The PDK used here is IHP SG13G2 with a modified .lib file: the timing, capacitance and power values were changed, while the .lef, .gds and wire RC files are unchanged. All results below are for the modified .lib, and differ from what the original PDK gives.

File: src/rtl/fetch_stage_if.sv
// Signal bundle between the fetch stage, instruction memory, hazard/branch logic and decode.
// The fetch stage takes the master side of the bundle.
interface fetch_stage_if;
  logic        stall;
  logic        branch_taken;
  logic [31:0] branch_target;
  logic [6:0]  imem_addr;
  logic [31:0] imem_rdata;
  logic [31:0] ifid_instr;
  logic [31:0] ifid_pc4;
  logic        ifid_valid;
  logic        halted;

  modport master (
    input  stall, branch_taken, branch_target, imem_rdata,
    output imem_addr, ifid_instr, ifid_pc4, ifid_valid, halted
  );

  modport slave (
    output stall, branch_taken, branch_target, imem_rdata,
    input  imem_addr, ifid_instr, ifid_pc4, ifid_valid, halted
  );
endinterface

File: src/rtl/fetch_stage.sv
// Instruction fetch stage: PC register, IF/ID pipeline register and RUN/HALTED control.
// Build option BRANCH_DELAY_SLOT_EN keeps the IF instruction on a taken branch instead of flushing it.
//
// state  | meaning
// Run    | fetching one word per cycle unless stalled or redirected
// Halted | HALT word seen; PC frozen, IF/ID emits bubbles until a branch restarts fetch
module fetch_stage (
  input  logic          SysCLK,
  input  logic          RST,
  fetch_stage_if.master bus
);

  localparam logic [31:0] HaltWord = 32'hFFFF_FFFF;

`ifdef BRANCH_DELAY_SLOT_EN
  localparam bit DelaySlot = 1'b1;
`else
  localparam bit DelaySlot = 1'b0;
`endif

  typedef enum logic {
    Run    = 1'b0,
    Halted = 1'b1
  } fetchState_t;

  fetchState_t state;
  logic [31:0] pc;
  logic [31:0] pcPlus4;
  logic [31:0] redirectPc;
  logic        isHalt;
  logic        keepSlot;
  logic [31:0] instrReg;
  logic [31:0] pc4Reg;
  logic        validReg;
  logic        haltedReg;

  assign pcPlus4    = pc + 32'd4;
  assign redirectPc = bus.branch_target & ~32'd3;
  assign isHalt     = (bus.imem_rdata == HaltWord);
  // A HALT word in the delay slot is dropped so a redirect never halts the core.
  assign keepSlot   = DelaySlot && !isHalt;

  assign bus.imem_addr  = RST ? 7'd0 : pc[8:2];
  assign bus.ifid_instr = instrReg;
  assign bus.ifid_pc4   = pc4Reg;
  assign bus.ifid_valid = validReg;
  assign bus.halted     = haltedReg;

  always_ff @(posedge SysCLK) begin
    if (RST) begin
      state     <= Run;
      pc        <= 32'd0;
      instrReg  <= 32'd0;
      pc4Reg    <= 32'd0;
      validReg  <= 1'b0;
      haltedReg <= 1'b0;
    end else begin
      case (state)
        Run: begin
          if (bus.branch_taken) begin
            pc <= redirectPc;
            if (keepSlot) begin
              instrReg <= bus.imem_rdata;
              pc4Reg   <= pcPlus4;
              validReg <= 1'b1;
            end else begin
              instrReg <= 32'd0;
              pc4Reg   <= 32'd0;
              validReg <= 1'b0;
            end
          end else if (!bus.stall) begin
            instrReg <= bus.imem_rdata;
            pc4Reg   <= pcPlus4;
            validReg <= 1'b1;
            if (isHalt) begin
              state     <= Halted;
              haltedReg <= 1'b1;
            end else begin
              pc <= pcPlus4;
            end
          end
        end
        Halted: begin
          instrReg <= 32'd0;
          pc4Reg   <= 32'd0;
          validReg <= 1'b0;
          if (bus.branch_taken) begin
            pc        <= redirectPc;
            state     <= Run;
            haltedReg <= 1'b0;
          end
        end
        default: begin
          state     <= Run;
          haltedReg <= 1'b0;
        end
      endcase
    end
  end

endmodule

File: src/flat_wrapper.sv
// flat-port wrapper written by rule: the top's interface ports become plain ports
module fetch_stage_flat 
  (SysCLK, RST, bus_stall, bus_branch_taken, bus_branch_target, bus_imem_rdata, bus_imem_addr, bus_ifid_instr, bus_ifid_pc4, bus_ifid_valid, bus_halted);
  fetch_stage_if bus_i ();
  input  logic SysCLK;
  input  logic RST;
  input wire logic [$bits(bus_i.stall)-1:0] bus_stall;
  input wire logic [$bits(bus_i.branch_taken)-1:0] bus_branch_taken;
  input wire logic [$bits(bus_i.branch_target)-1:0] bus_branch_target;
  input wire logic [$bits(bus_i.imem_rdata)-1:0] bus_imem_rdata;
  output wire logic [$bits(bus_i.imem_addr)-1:0] bus_imem_addr;
  output wire logic [$bits(bus_i.ifid_instr)-1:0] bus_ifid_instr;
  output wire logic [$bits(bus_i.ifid_pc4)-1:0] bus_ifid_pc4;
  output wire logic [$bits(bus_i.ifid_valid)-1:0] bus_ifid_valid;
  output wire logic [$bits(bus_i.halted)-1:0] bus_halted;
  assign bus_i.stall = bus_stall;
  assign bus_i.branch_taken = bus_branch_taken;
  assign bus_i.branch_target = bus_branch_target;
  assign bus_i.imem_rdata = bus_imem_rdata;
  assign bus_imem_addr = bus_i.imem_addr;
  assign bus_ifid_instr = bus_i.ifid_instr;
  assign bus_ifid_pc4 = bus_i.ifid_pc4;
  assign bus_ifid_valid = bus_i.ifid_valid;
  assign bus_halted = bus_i.halted;
  fetch_stage u_core (.SysCLK(SysCLK), .RST(RST), .bus(bus_i));
endmodule
File: config.mk
export PLATFORM = ihp-sg13g2
export DESIGN_NAME = fetch_stage_flat
export DESIGN_NICKNAME = d
export VERILOG_FILES = /design/src/rtl/fetch_stage_if.sv /design/src/rtl/fetch_stage.sv /design/src/flat_wrapper.sv
export SDC_FILE = /design/constraint.sdc
export NUM_CORES = 1
export LEC_CHECK = 0
export CELL_PAD_IN_SITES_DETAIL_PLACEMENT = 0
export CELL_PAD_IN_SITES_GLOBAL_PLACEMENT = 2
export CORE_ASPECT_RATIO = 1.2
export CORE_MARGIN = 22
export CORE_UTILIZATION = 30
export CTS_CLUSTER_SIZE = 5
export DETAILED_ROUTE_END_ITERATION = 10
export DONT_BUFFER_PORTS = 1
export GPL_ROUTABILITY_DRIVEN = 0
export LIB_FILES = /design/modified/sg13g2_stdcell_typ_1p20V_25C.lib
export PLACE_DENSITY_LB_ADDON = 0.1
export SETUP_SLACK_MARGIN = 0.3
export SLEW_MARGIN = 40
export SYNTH_ARGS = -nofsm -noshare
export SYNTH_HDL_FRONTEND = slang
export SYNTH_SLANG_ARGS = --single-unit
File: constraint.sdc
create_clock -name SysCLK -period 0.8 [get_ports SysCLK]
set_input_delay 0.12 -clock SysCLK [delete_from_list [all_inputs] [get_ports SysCLK]]
set_output_delay 0.12 -clock SysCLK [all_outputs]
set_load 0.02 [all_outputs]
File: ihp-sg13g2_excerpts/config.mk
# Excerpt of ihp-sg13g2/config.mk
# A value set with ?= is a default, which the design's own settings replace.
export DONT_USE_CELLS += \
sg13g2_lgcp_1 \
sg13g2_sighold \
sg13g2_slgcp_1 \
sg13g2_dfrbp_2
export CORE_MARGIN ?= 17.5
export PLACE_DENSITY ?= 0.65
export MIN_ROUTING_LAYER    ?= Metal2
export MAX_ROUTING_LAYER    ?= Metal5
File: ihp-sg13g2_excerpts/tech.lef
# Excerpt of ihp-sg13g2/lef/sg13g2_tech.lef
LAYER Metal1
  TYPE ROUTING ;
  DIRECTION HORIZONTAL ;
  PITCH 0.42 ;
  WIDTH 0.16 ;
END Metal1
LAYER Metal2
  TYPE ROUTING ;
  DIRECTION VERTICAL ;
  PITCH 0.48 ;
  WIDTH 0.20 ;
END Metal2
LAYER Metal3
  TYPE ROUTING ;
  DIRECTION HORIZONTAL ;
  PITCH 0.42 ;
  WIDTH 0.20 ;
END Metal3
LAYER Metal4
  TYPE ROUTING ;
  DIRECTION VERTICAL ;
  PITCH 0.48 ;
  WIDTH 0.20 ;
END Metal4
LAYER Metal5
  TYPE ROUTING ;
  DIRECTION HORIZONTAL ;
  PITCH 0.42 ;
  WIDTH 0.20 ;
END Metal5
# Excerpt of ihp-sg13g2/lef/sg13g2_stdcell.lef
SITE CoreSite
  CLASS CORE ;
  SIZE 0.48 BY 3.78 ;
END CoreSite
File: ihp-sg13g2_excerpts/setRC.tcl
# Excerpt of ihp-sg13g2/setRC.tcl
# kohm/um and pF/um, for estimates until the routed wires are extracted.
set_layer_rc -layer Metal2 -resistance 2.53519E-03 -capacitance 1.69121E-04
set_layer_rc -layer Metal3 -resistance 1.54329E-03 -capacitance 1.82832E-04
set_layer_rc -layer Metal4 -resistance 6.31424E-04 -capacitance 1.66454E-04
set_layer_rc -layer Metal5 -resistance 6.84051E-04 -capacitance 8.57431E-05
set_wire_rc -signal -resistance 2.07259E-03 -capacitance 1.73072E-04
set_wire_rc -clock -resistance 2.48603E-03 -capacitance 1.44812E-04
File: ihp-sg13g2_excerpts/modified/cells.lib
/* modified .lib: these are not the original PDK's values */
/* An excerpt, not the whole library; the values are the modified ones that the flow read. Cells:
   for some kinds of gate, the type with the most total area after synthesis. Some cells of the
   worst setup path after synthesis are included. Delay tables are given for some arcs of that path,
   cut to the rows and columns near its slews and loads. Of an arc's conditions, only those that set
   its delay on the path are kept. Further tables are examples, with their first few index points
   only. Other cells, attributes and tables are omitted. */
/* /design/modified/sg13g2_stdcell_typ_1p20V_25C.lib (modified) */
library (sg13g2_stdcell_typ_1p20V_25C) {
  delay_model : table_lookup;
  capacitive_load_unit (1,pf);
  leakage_power_unit : "1pW";
  time_unit : "1ns";
  voltage_unit : "1V";
  nom_voltage : 1.2;
  power_lut_template (POWER_7x7ds1) {
    variable_1 : input_transition_time;
    variable_2 : total_output_net_capacitance;
  }
  lu_table_template (TIMING_DELAY_7x7ds1) {
    variable_1 : input_net_transition;
    variable_2 : total_output_net_capacitance;
  }
  power_lut_template (passive_POWER_7x1ds1) {
    variable_1 : input_transition_time;
  }
  cell (sg13g2_a21oi_1) {
    area : 9.072;
    cell_leakage_power : 178.584;
    pin (Y) {
      direction : "output";
      function : "!((A1*A2)+B1)";
      timing () {
        related_pin : "A1";
        timing_sense : negative_unate;
        timing_type : combinational;
        cell_rise (TIMING_DELAY_7x7ds1) {
          index_1 ("0.0186, 0.0966, 0.174");
          index_2 ("0.001, 0.0234, 0.039");
          values ( \
            "0.0262697, 0.100074, 0.150492", \
            "0.0406828, 0.118251, 0.168907", \
            "0.0485725, 0.133533, 0.184834" \
          );
        }
      }
      internal_power () {
        related_pin : "B1";
        rise_power (POWER_7x7ds1) {
          index_1 ("0.0186, 0.0966");
          index_2 ("0.001, 0.0234");
          values ( \
            "0.00255754, 0.00306783", \
            "0.00248975, 0.00278401" \
          );
        }
      }
    }
    pin (A1) {
      direction : "input";
      capacitance : 0.00250155;
    }
    pin (A2) {
      direction : "input";
      capacitance : 0.00253108;
    }
    pin (B1) {
      direction : "input";
      capacitance : 0.00238898;
    }
  }
  cell (sg13g2_and2_1) {
    area : 9.072;
    cell_leakage_power : 188.526;
    pin (X) {
      direction : "output";
      function : "(A*B)";
      timing () {
        related_pin : "A";
        timing_sense : positive_unate;
        timing_type : combinational;
        cell_rise (TIMING_DELAY_7x7ds1) {
          index_1 ("0.0186, 0.0966");
          index_2 ("0.001, 0.0234");
          values ( \
            "0.0351377, 0.0715935", \
            "0.0521982, 0.0891699" \
          );
        }
      }
    }
    pin (A) {
      direction : "input";
      capacitance : 0.00259341;
    }
    pin (B) {
      direction : "input";
      capacitance : 0.00258684;
    }
  }
  cell (sg13g2_buf_1) {
    area : 7.2576;
    cell_leakage_power : 167.682;
    pin (X) {
      direction : "output";
      function : "A";
    }
    pin (A) {
      direction : "input";
      capacitance : 0.00201442;
    }
  }
  cell (sg13g2_buf_8) {
    area : 23.5872;
    pin (X) {
      direction : "output";
      function : "A";
      timing () {
        related_pin : "A";
        timing_sense : positive_unate;
        timing_type : combinational;
        cell_rise (TIMING_DELAY_7x7ds1) {
          index_1 ("0.0186, 0.0966");
          index_2 ("0.001, 0.1872");
          values ( \
            "0.0340809, 0.0785137", \
            "0.0571439, 0.102294" \
          );
        }
      }
    }
    pin (A) {
      direction : "input";
      capacitance : 0.00762354;
    }
  }
  cell (sg13g2_dfrbpq_1) {
    area : 48.9888;
    cell_leakage_power : 1220.13;
    pin (Q) {
      direction : "output";
      function : "IQ";
      timing () {
        related_pin : "CLK";
        timing_sense : non_unate;
        timing_type : rising_edge;
        cell_rise (TIMING_DELAY_7x7ds1) {
          index_1 ("0.0186, 0.0966");
          index_2 ("0.001, 0.0234");
          values ( \
            "0.151623, 0.214909", \
            "0.188067, 0.251911" \
          );
        }
      }
    }
    pin (CLK) {
      direction : "input";
      capacitance : 0.00224344;
      internal_power () {
        rise_power (passive_POWER_7x1ds1) {
          index_1 ("0.0186, 0.0966, 0.174");
          values ( \
            "0.0113782, 0.0109803, 0.0110075" \
          );
        }
      }
    }
    pin (D) {
      direction : "input";
      capacitance : 0.00114989;
    }
    pin (RESET_B) {
      direction : "input";
      capacitance : 0.00412019;
    }
    ff (IQ,IQN) {
      clear : "RESET_B'";
      clocked_on : "CLK";
      next_state : "D";
    }
  }
  cell (sg13g2_inv_1) {
    area : 5.4432;
    cell_leakage_power : 114.666;
    pin (Y) {
      direction : "output";
      function : "!(A)";
      timing () {
        related_pin : "A";
        timing_sense : negative_unate;
        timing_type : combinational;
        cell_rise (TIMING_DELAY_7x7ds1) {
          index_1 ("0.0186, 0.0966, 0.174");
          index_2 ("0.001, 0.0234, 0.039");
          values ( \
            "0.0131614, 0.054334, 0.0820077", \
            "0.0254934, 0.0815226, 0.110299", \
            "0.031654, 0.103059, 0.135192" \
          );
        }
      }
    }
    pin (A) {
      direction : "input";
      capacitance : 0.00275275;
    }
  }
  cell (sg13g2_mux2_1) {
    area : 18.144;
    cell_leakage_power : 458.191;
    pin (X) {
      direction : "output";
      function : "(!S*A0)+(S*A1)";
      timing () {
        related_pin : "A0";
        timing_sense : positive_unate;
        timing_type : combinational;
        cell_rise (TIMING_DELAY_7x7ds1) {
          index_1 ("0.0186, 0.0966, 0.174");
          index_2 ("0.001, 0.0234");
          values ( \
            "0.0552114, 0.104564", \
            "0.0800298, 0.129615", \
            "0.0969185, 0.147128" \
          );
        }
      }
    }
    pin (A0) {
      direction : "input";
      capacitance : 0.0030308;
    }
    pin (A1) {
      direction : "input";
      capacitance : 0.00314422;
    }
    pin (S) {
      direction : "input";
      capacitance : 0.00550484;
    }
  }
  cell (sg13g2_nand2b_1) {
    area : 9.072;
    cell_leakage_power : 228.94;
    pin (Y) {
      direction : "output";
      function : "!(!A_N*B)";
    }
    pin (A_N) {
      direction : "input";
      capacitance : 0.00224218;
    }
    pin (B) {
      direction : "input";
      capacitance : 0.00302537;
    }
  }
  cell (sg13g2_nand4_1) {
    area : 10.8864;
    pin (Y) {
      direction : "output";
      function : "!(A*B*C*D)";
      timing () {
        related_pin : "D";
        timing_sense : negative_unate;
        timing_type : combinational;
        cell_fall (TIMING_DELAY_7x7ds1) {
          index_1 ("0.0186, 0.0966, 0.174");
          index_2 ("0.001, 0.0234");
          values ( \
            "0.0447964, 0.140881", \
            "0.0587488, 0.156592", \
            "0.06831, 0.169255" \
          );
        }
      }
    }
    pin (A) {
      direction : "input";
      capacitance : 0.00287103;
    }
    pin (B) {
      direction : "input";
      capacitance : 0.00301034;
    }
    pin (C) {
      direction : "input";
      capacitance : 0.00302907;
    }
    pin (D) {
      direction : "input";
      capacitance : 0.00299934;
    }
  }
  cell (sg13g2_nor2b_1) {
    area : 9.072;
    cell_leakage_power : 293.081;
    pin (Y) {
      direction : "output";
      function : "!(A+!B_N)";
      internal_power () {
        related_pin : "B_N";
        rise_power (POWER_7x7ds1) {
          index_1 ("0.0186, 0.0966, 0.174");
          index_2 ("0.001, 0.0234");
          values ( \
            "0.00523901, 0.00543984", \
            "0.00511938, 0.00537644", \
            "0.00507934, 0.00531545" \
          );
        }
      }
    }
    pin (A) {
      direction : "input";
      capacitance : 0.00242649;
    }
    pin (B_N) {
      direction : "input";
      capacitance : 0.00188072;
    }
  }
  cell (sg13g2_nor4_2) {
    area : 21.7728;
    pin (Y) {
      direction : "output";
      function : "!(A+B+C+D)";
      timing () {
        related_pin : "B";
        timing_sense : negative_unate;
        timing_type : combinational;
        cell_rise (TIMING_DELAY_7x7ds1) {
          index_1 ("0.0186, 0.0966");
          index_2 ("0.001, 0.0468");
          values ( \
            "0.0659692, 0.23635", \
            "0.0816986, 0.252903" \
          );
        }
      }
    }
    pin (A) {
      direction : "input";
      capacitance : 0.00477987;
    }
    pin (B) {
      direction : "input";
      capacitance : 0.00474524;
    }
    pin (C) {
      direction : "input";
      capacitance : 0.00470781;
    }
    pin (D) {
      direction : "input";
      capacitance : 0.0045932;
    }
  }
  cell (sg13g2_o21ai_1) {
    area : 9.072;
    cell_leakage_power : 146.902;
    pin (Y) {
      direction : "output";
      function : "!((A1+A2)*B1)";
      timing () {
        related_pin : "A2";
        timing_sense : negative_unate;
        timing_type : combinational;
        cell_rise (TIMING_DELAY_7x7ds1) {
          index_1 ("0.0186, 0.0966");
          index_2 ("0.001, 0.0234");
          values ( \
            "0.0292419, 0.108182", \
            "0.0439487, 0.125996" \
          );
        }
      }
    }
    pin (A1) {
      direction : "input";
      capacitance : 0.00286582;
    }
    pin (A2) {
      direction : "input";
      capacitance : 0.00283951;
    }
    pin (B1) {
      direction : "input";
      capacitance : 0.00272819;
    }
  }
  cell (sg13g2_or2_1) {
    area : 9.072;
    cell_leakage_power : 196.47;
    pin (X) {
      direction : "output";
      function : "(A+B)";
      timing () {
        related_pin : "A";
        timing_sense : positive_unate;
        timing_type : combinational;
        cell_rise (TIMING_DELAY_7x7ds1) {
          index_1 ("0.0186, 0.0966");
          index_2 ("0.001, 0.0234");
          values ( \
            "0.03382, 0.0734046", \
            "0.0561182, 0.0960168" \
          );
        }
      }
    }
    pin (A) {
      direction : "input";
      capacitance : 0.00204906;
    }
    pin (B) {
      direction : "input";
      capacitance : 0.00190661;
    }
  }
  cell (sg13g2_tiehi) {
    area : 7.2576;
    cell_leakage_power : 112.648;
    pin (L_HI) {
      direction : "output";
      function : "1";
    }
  }
  cell (sg13g2_xnor2_1) {
    area : 14.5152;
    cell_leakage_power : 360.319;
    pin (Y) {
      direction : "output";
      function : "!(A^B)";
      timing () {
        related_pin : "B";
        timing_sense : positive_unate;
        timing_type : combinational;
        when : "A";
        cell_fall (TIMING_DELAY_7x7ds1) {
          index_1 ("0.0186, 0.0966");
          index_2 ("0.001, 0.0234");
          values ( \
            "0.0460415, 0.104442", \
            "0.0665331, 0.126477" \
          );
        }
      }
    }
    pin (A) {
      direction : "input";
      capacitance : 0.00573423;
    }
    pin (B) {
      direction : "input";
      capacitance : 0.00519008;
    }
  }
}
(results with the modified .lib)
# [Cells and area after synthesis, for the excerpt's cell types]
[synth_cells_by_type] cell="dfrbpq_1" n=95 total_area_um2=4653.9
[synth_cells_by_type] cell="nor2b_1" n=72 total_area_um2=653.2
[synth_cells_by_type] cell="a21oi_1" n=68 total_area_um2=616.9
[synth_cells_by_type] cell="o21ai_1" n=64 total_area_um2=580.6
[synth_cells_by_type] cell="buf_1" n=55 total_area_um2=399.2
[synth_cells_by_type] cell="xnor2_1" n=19 total_area_um2=275.8
[synth_cells_by_type] cell="nand2b_1" n=26 total_area_um2=235.9
[synth_cells_by_type] cell="nand4_1" n=21 total_area_um2=228.6
[synth_cells_by_type] cell="and2_1" n=17 total_area_um2=154.2
[synth_cells_by_type] cell="buf_8" n=4 total_area_um2=94.3
[synth_cells_by_type] cell="nor4_2" n=4 total_area_um2=87.1
[synth_cells_by_type] cell="or2_1" n=9 total_area_um2=81.6
[synth_cells_by_type] cell="mux2_1" n=2 total_area_um2=36.3
[synth_cells_by_type] cell="inv_1" n=5 total_area_um2=27.2
[synth_cells_by_type] cell="tiehi" n=1 total_area_um2=7.3
[synth_cells_by_type] cell="types not in the excerpt (16)" n=208 total_area_um2=1881.1
[synth_cells_by_type] cell="total" n=670 total_area_um2=10013.3

# [Worst setup path after synthesis, arc by arc]
# OpenSTA, ideal clock, no wires.
[synth_path_start] kind="register -> register" launch_clock_arrival_ns=0.0000
[synth_path_arcs] cell="dfrbpq_1" pins="CLK to Q" edges="rise to rise" in_slew_ns=0.0000 load_cap_pF=0.0078 arc_delay_ns=0.1620
[synth_path_arcs] cell="buf_8" pins="A to X" edges="rise to rise" in_slew_ns=0.0418 load_cap_pF=0.0179 arc_delay_ns=0.0450
[synth_path_arcs] cell="nand4_1" pins="D to Y" edges="rise to fall" in_slew_ns=0.0144 load_cap_pF=0.0032 arc_delay_ns=0.0533
[synth_path_arcs] cell="buf_4" pins="A to X" edges="fall to fall" in_slew_ns=0.0396 load_cap_pF=0.0259 arc_delay_ns=0.0548
[synth_path_arcs] cell="nor4_2" pins="B to Y" edges="fall to rise" in_slew_ns=0.0214 load_cap_pF=0.0238 arc_delay_ns=0.1512
[synth_path_arcs] cell="nand4_1" pins="D to Y" edges="rise to fall" in_slew_ns=0.1605 load_cap_pF=0.0103 arc_delay_ns=0.1083
[synth_path_arcs] cell="xnor2_1" pins="B to Y" edges="fall to fall" in_slew_ns=0.0828 load_cap_pF=0.0027 arc_delay_ns=0.0674
[synth_path_arcs] cell="o21ai_1" pins="A2 to Y" edges="fall to rise" in_slew_ns=0.0265 load_cap_pF=0.0025 arc_delay_ns=0.0360
[synth_path_arcs] cell="nor2_1" pins="B to Y" edges="rise to fall" in_slew_ns=0.0322 load_cap_pF=0.0012 arc_delay_ns=0.0162
[synth_capture] arrival_time_ns=0.6941 required_ns=0.6874 setup_slack_ns=-0.0067

(results with the modified .lib)
==> flow_metrics.env <==
export IMPL_critPathKind="flip-flop to flip-flop"
export IMPL_synth_avg_cell_area_um2=14.9
export IMPL_routed_via_density=5.55
export IMPL_grt_max_degree=128
export IMPL_core_area_um2=32700
export IMPL_clk_path_buf_depth=2
export IMPL_yosysSeqAreaShare_pct=46.5
export IMPL_hold_viol=0
export IMPL_finalCritPeriodShare_pct=105
export IMPL_ys_seq_elements=95
export IMPL_multi_input_area_um2=5210
export IMPL_worstPathArrival_ps=890
export IMPL_fin_skew_ps=2.91
export IMPL_yosysTopAreaCell="dfrbpq_1"
export IMPL_tns_ps=-533
export IMPL_synthDistinctLibCells=31
export IMPL_htree_levels=4
export IMPL_start_util_pct=30.6
export IMPL_ios=141
export IMPL_violations="fanout limit, setup timing"
export IMPL_grt_pass1_wl_um=39400
export IMPL_taps=0
export IMPL_vias=5071
export IMPL_die_area_um2=51500
export IMPL_drtIter0Drc=216
export IMPL_outcome="complete, but fails checks"
export IMPL_hold_ws_ps=7.64
export IMPL_grt_use_total_pct=7.00
export IMPL_syn_to_final_growth_pct=39.7
export IMPL_hold_path_class="primary input to flip-flop"
export IMPL_cts_tree="done"
export IMPL_clk_pin_slew_worst_paths_ps=20
export IMPL_clk_latency_ps=160
export IMPL_wl_per_cell_um=29.1
export IMPL_dp_hpwl_um=20000
export IMPL_drc=0
export IMPL_grt_overflow_total=0
export IMPL_synth_area_leaders="dfrbpq_1, nor2b_1, nor2_1, a21oi_1, o21ai_1"
export IMPL_cts_sinks=95
export IMPL_crit_path_end_kind="flip-flop"
export IMPL_die_h_um=244
export IMPL_fillers=2096
export IMPL_postRouteAntennaNets=0
export IMPL_final_common_cell="buf_1"
export IMPL_fin_area_um2=14000
export IMPL_maxSlewHeadroom_pct=93.9
export IMPL_tightest_slew_ps=153
export IMPL_cp_max_fo=5
export IMPL_drv_fanout=1
export IMPL_worstSetupStartpointType="flip-flop"
export IMPL_layout_drive_gt1_share_pct=31.9
export IMPL_instances_no_fill=914
export IMPL_p_leak_nw=2400
export IMPL_post_route_util_pct=42.7
export IMPL_dp_cells=820
export IMPL_cts_root_buf="buf_8"
export IMPL_io_buffers=0
export IMPL_nets=983
export IMPL_antenna_found_initial=0
export IMPL_place_area_um2=11400
export IMPL_synth_cells=670
export IMPL_rows=52
export IMPL_most_common_layout_cells="buf_1, tiehi, dfrbpq_2"
export IMPL_synth_top_flop_cell="dfrbpq_1"
export IMPL_power_density_nw_per_um2=916
export IMPL_yosys_warnings=1
export IMPL_critPathRequiredTime_ps=850
export IMPL_first_global_vias=5399
export IMPL_syn_cell_area_um2=10000
export IMPL_slew_violations=0
export IMPL_max_cap_violations=0
export IMPL_regArea_um2=4780
export IMPL_numCtsBuffers=17
export IMPL_finalPower_mw=12.8
export IMPL_wirelength_um=26600
export IMPL_pre_cts_ws_ps=-58.2
export IMPL_first_pass_iters=4
export IMPL_setup_viol=26
export IMPL_setup_ws_ps=-43.3
export IMPL_rsz0062_at_grt="yes"
export IMPL_num_antenna_cells=0
export IMPL_synth_top_area_share_pct=46.5
export IMPL_die_w_um=211
export IMPL_ir_worst_vdd_uv=12400
export IMPL_timing_fmax_ghz=1.19
export IMPL_min_period_ps=843
==> report_power, final <==
| group | internal, mW | switching (mW) |
|---|---|---|
| logic | 0.607 | 0.437 |
| registers | 6.91 | 0.124 |
| clock network | 3.41 | 1.33 |
| total | 10.9 | 1.89 |
==> layer usage <==
metal / wire, um / vias up / global-route usage (%) / part of all wire, %
Metal2: 14300 / 2298 / 17.4 / 54
Metal1: - / 2727 / - / -
Metal5: 0 / - / 0 / 0
Metal3: 12100 / 46 / 11.4 / 45
Metal4: 265 / 0 / 0 / 1.0
==> cell families (layout without fill, tap and decap cells) <==
kind of cell           after synthesis  count (layout)  synth area share [%]
AO/OA/AOI/OAI                      149             149                  13.9
XOR/XNOR                            28              28                  4.06
buffers and inverters               77             226                  6.60
flip-flops                          95              95                  46.5
multiplexers                         2               2                 0.362
other                                2              97                 0.145
AND/OR/NAND/NOR                    317             317                  28.4
==> state kept, by name, indices dropped and copies added (netlist names) <==
register,cells
u_core.bus.halted,1
u_core.bus.ifid_instr,32
u_core.bus.ifid_pc4,30
u_core.bus.ifid_valid,1
u_core.pc,30
u_core.state,1
==> synthesized netlist by cell type, types with 5 or more instances <==
cell type and instances:
nor4_1 8, buf_1 55, buf_2 9, a21o_1 6, nand3b_1 5, and2_1 17
nor2b_1 72, inv_1 5, xnor2_1 19, dfrbpq_1 95, nand2_1 21, or2_1 9
nand2b_1 26, xor2_1 9, o21ai_1 64, nor2_1 87, a22oi_1 11, nand4_1 21
nor3_1 26, nand3_1 12, a21oi_1 68
==> critical path: stages (launching register included) <==
cell      delay, ps
dfrbpq_2        190
nand3_1          70
buf_4            60
nor4_2          120
buf_8            70
buf_8            40
nand2_2          30
buf_2            50
xnor2_1          50
o21ai_1          50
nor2_1           20
==> layout make-up <==
| class | instances | area share (%) |
|---|---|---|
| flip-flops and latches | 95 | 34.2 |
| tie cells | 97 | 5.03 |
| multi-input cells | 496 | 37.2 |
| repair buffers | 203 | 17.9 |
| inverters | 5 | 0.233 |
| clock buffers | 18 | 5.42 |
==> repair_timing <==
| action | CTS | global route |
|---|---|---|
| hold buffers | 0 | 0 |
| endpoints found under the setup margin | 166 | 166 |
| pin swaps | 43 | 47 |
| setup buffers | 47 | 29 |
| gates cloned | 0 | 0 |
| gates resized for setup | 178 | 64 |
==> final timing paths <==
kind,startpoint,end,slack [ps],cells after the start
worst max-delay path,u_core.pc[13]$_SDFFE_PP0P_,u_core.bus.ifid_pc4[17]$_SDFFE_PP0P_,-40,10
worst min-delay path,RST,u_core.pc[15]$_SDFFE_PP0P_,8,1
worst max register to register,u_core.pc[13]$_SDFFE_PP0P_,u_core.bus.ifid_pc4[17]$_SDFFE_PP0P_,-40,10
worst min register to register,u_core.pc[31]$_SDFFE_PP0P_,u_core.pc[31]$_SDFFE_PP0P_,280,2
No activity file was read; power rests on OpenSTA's default activity.
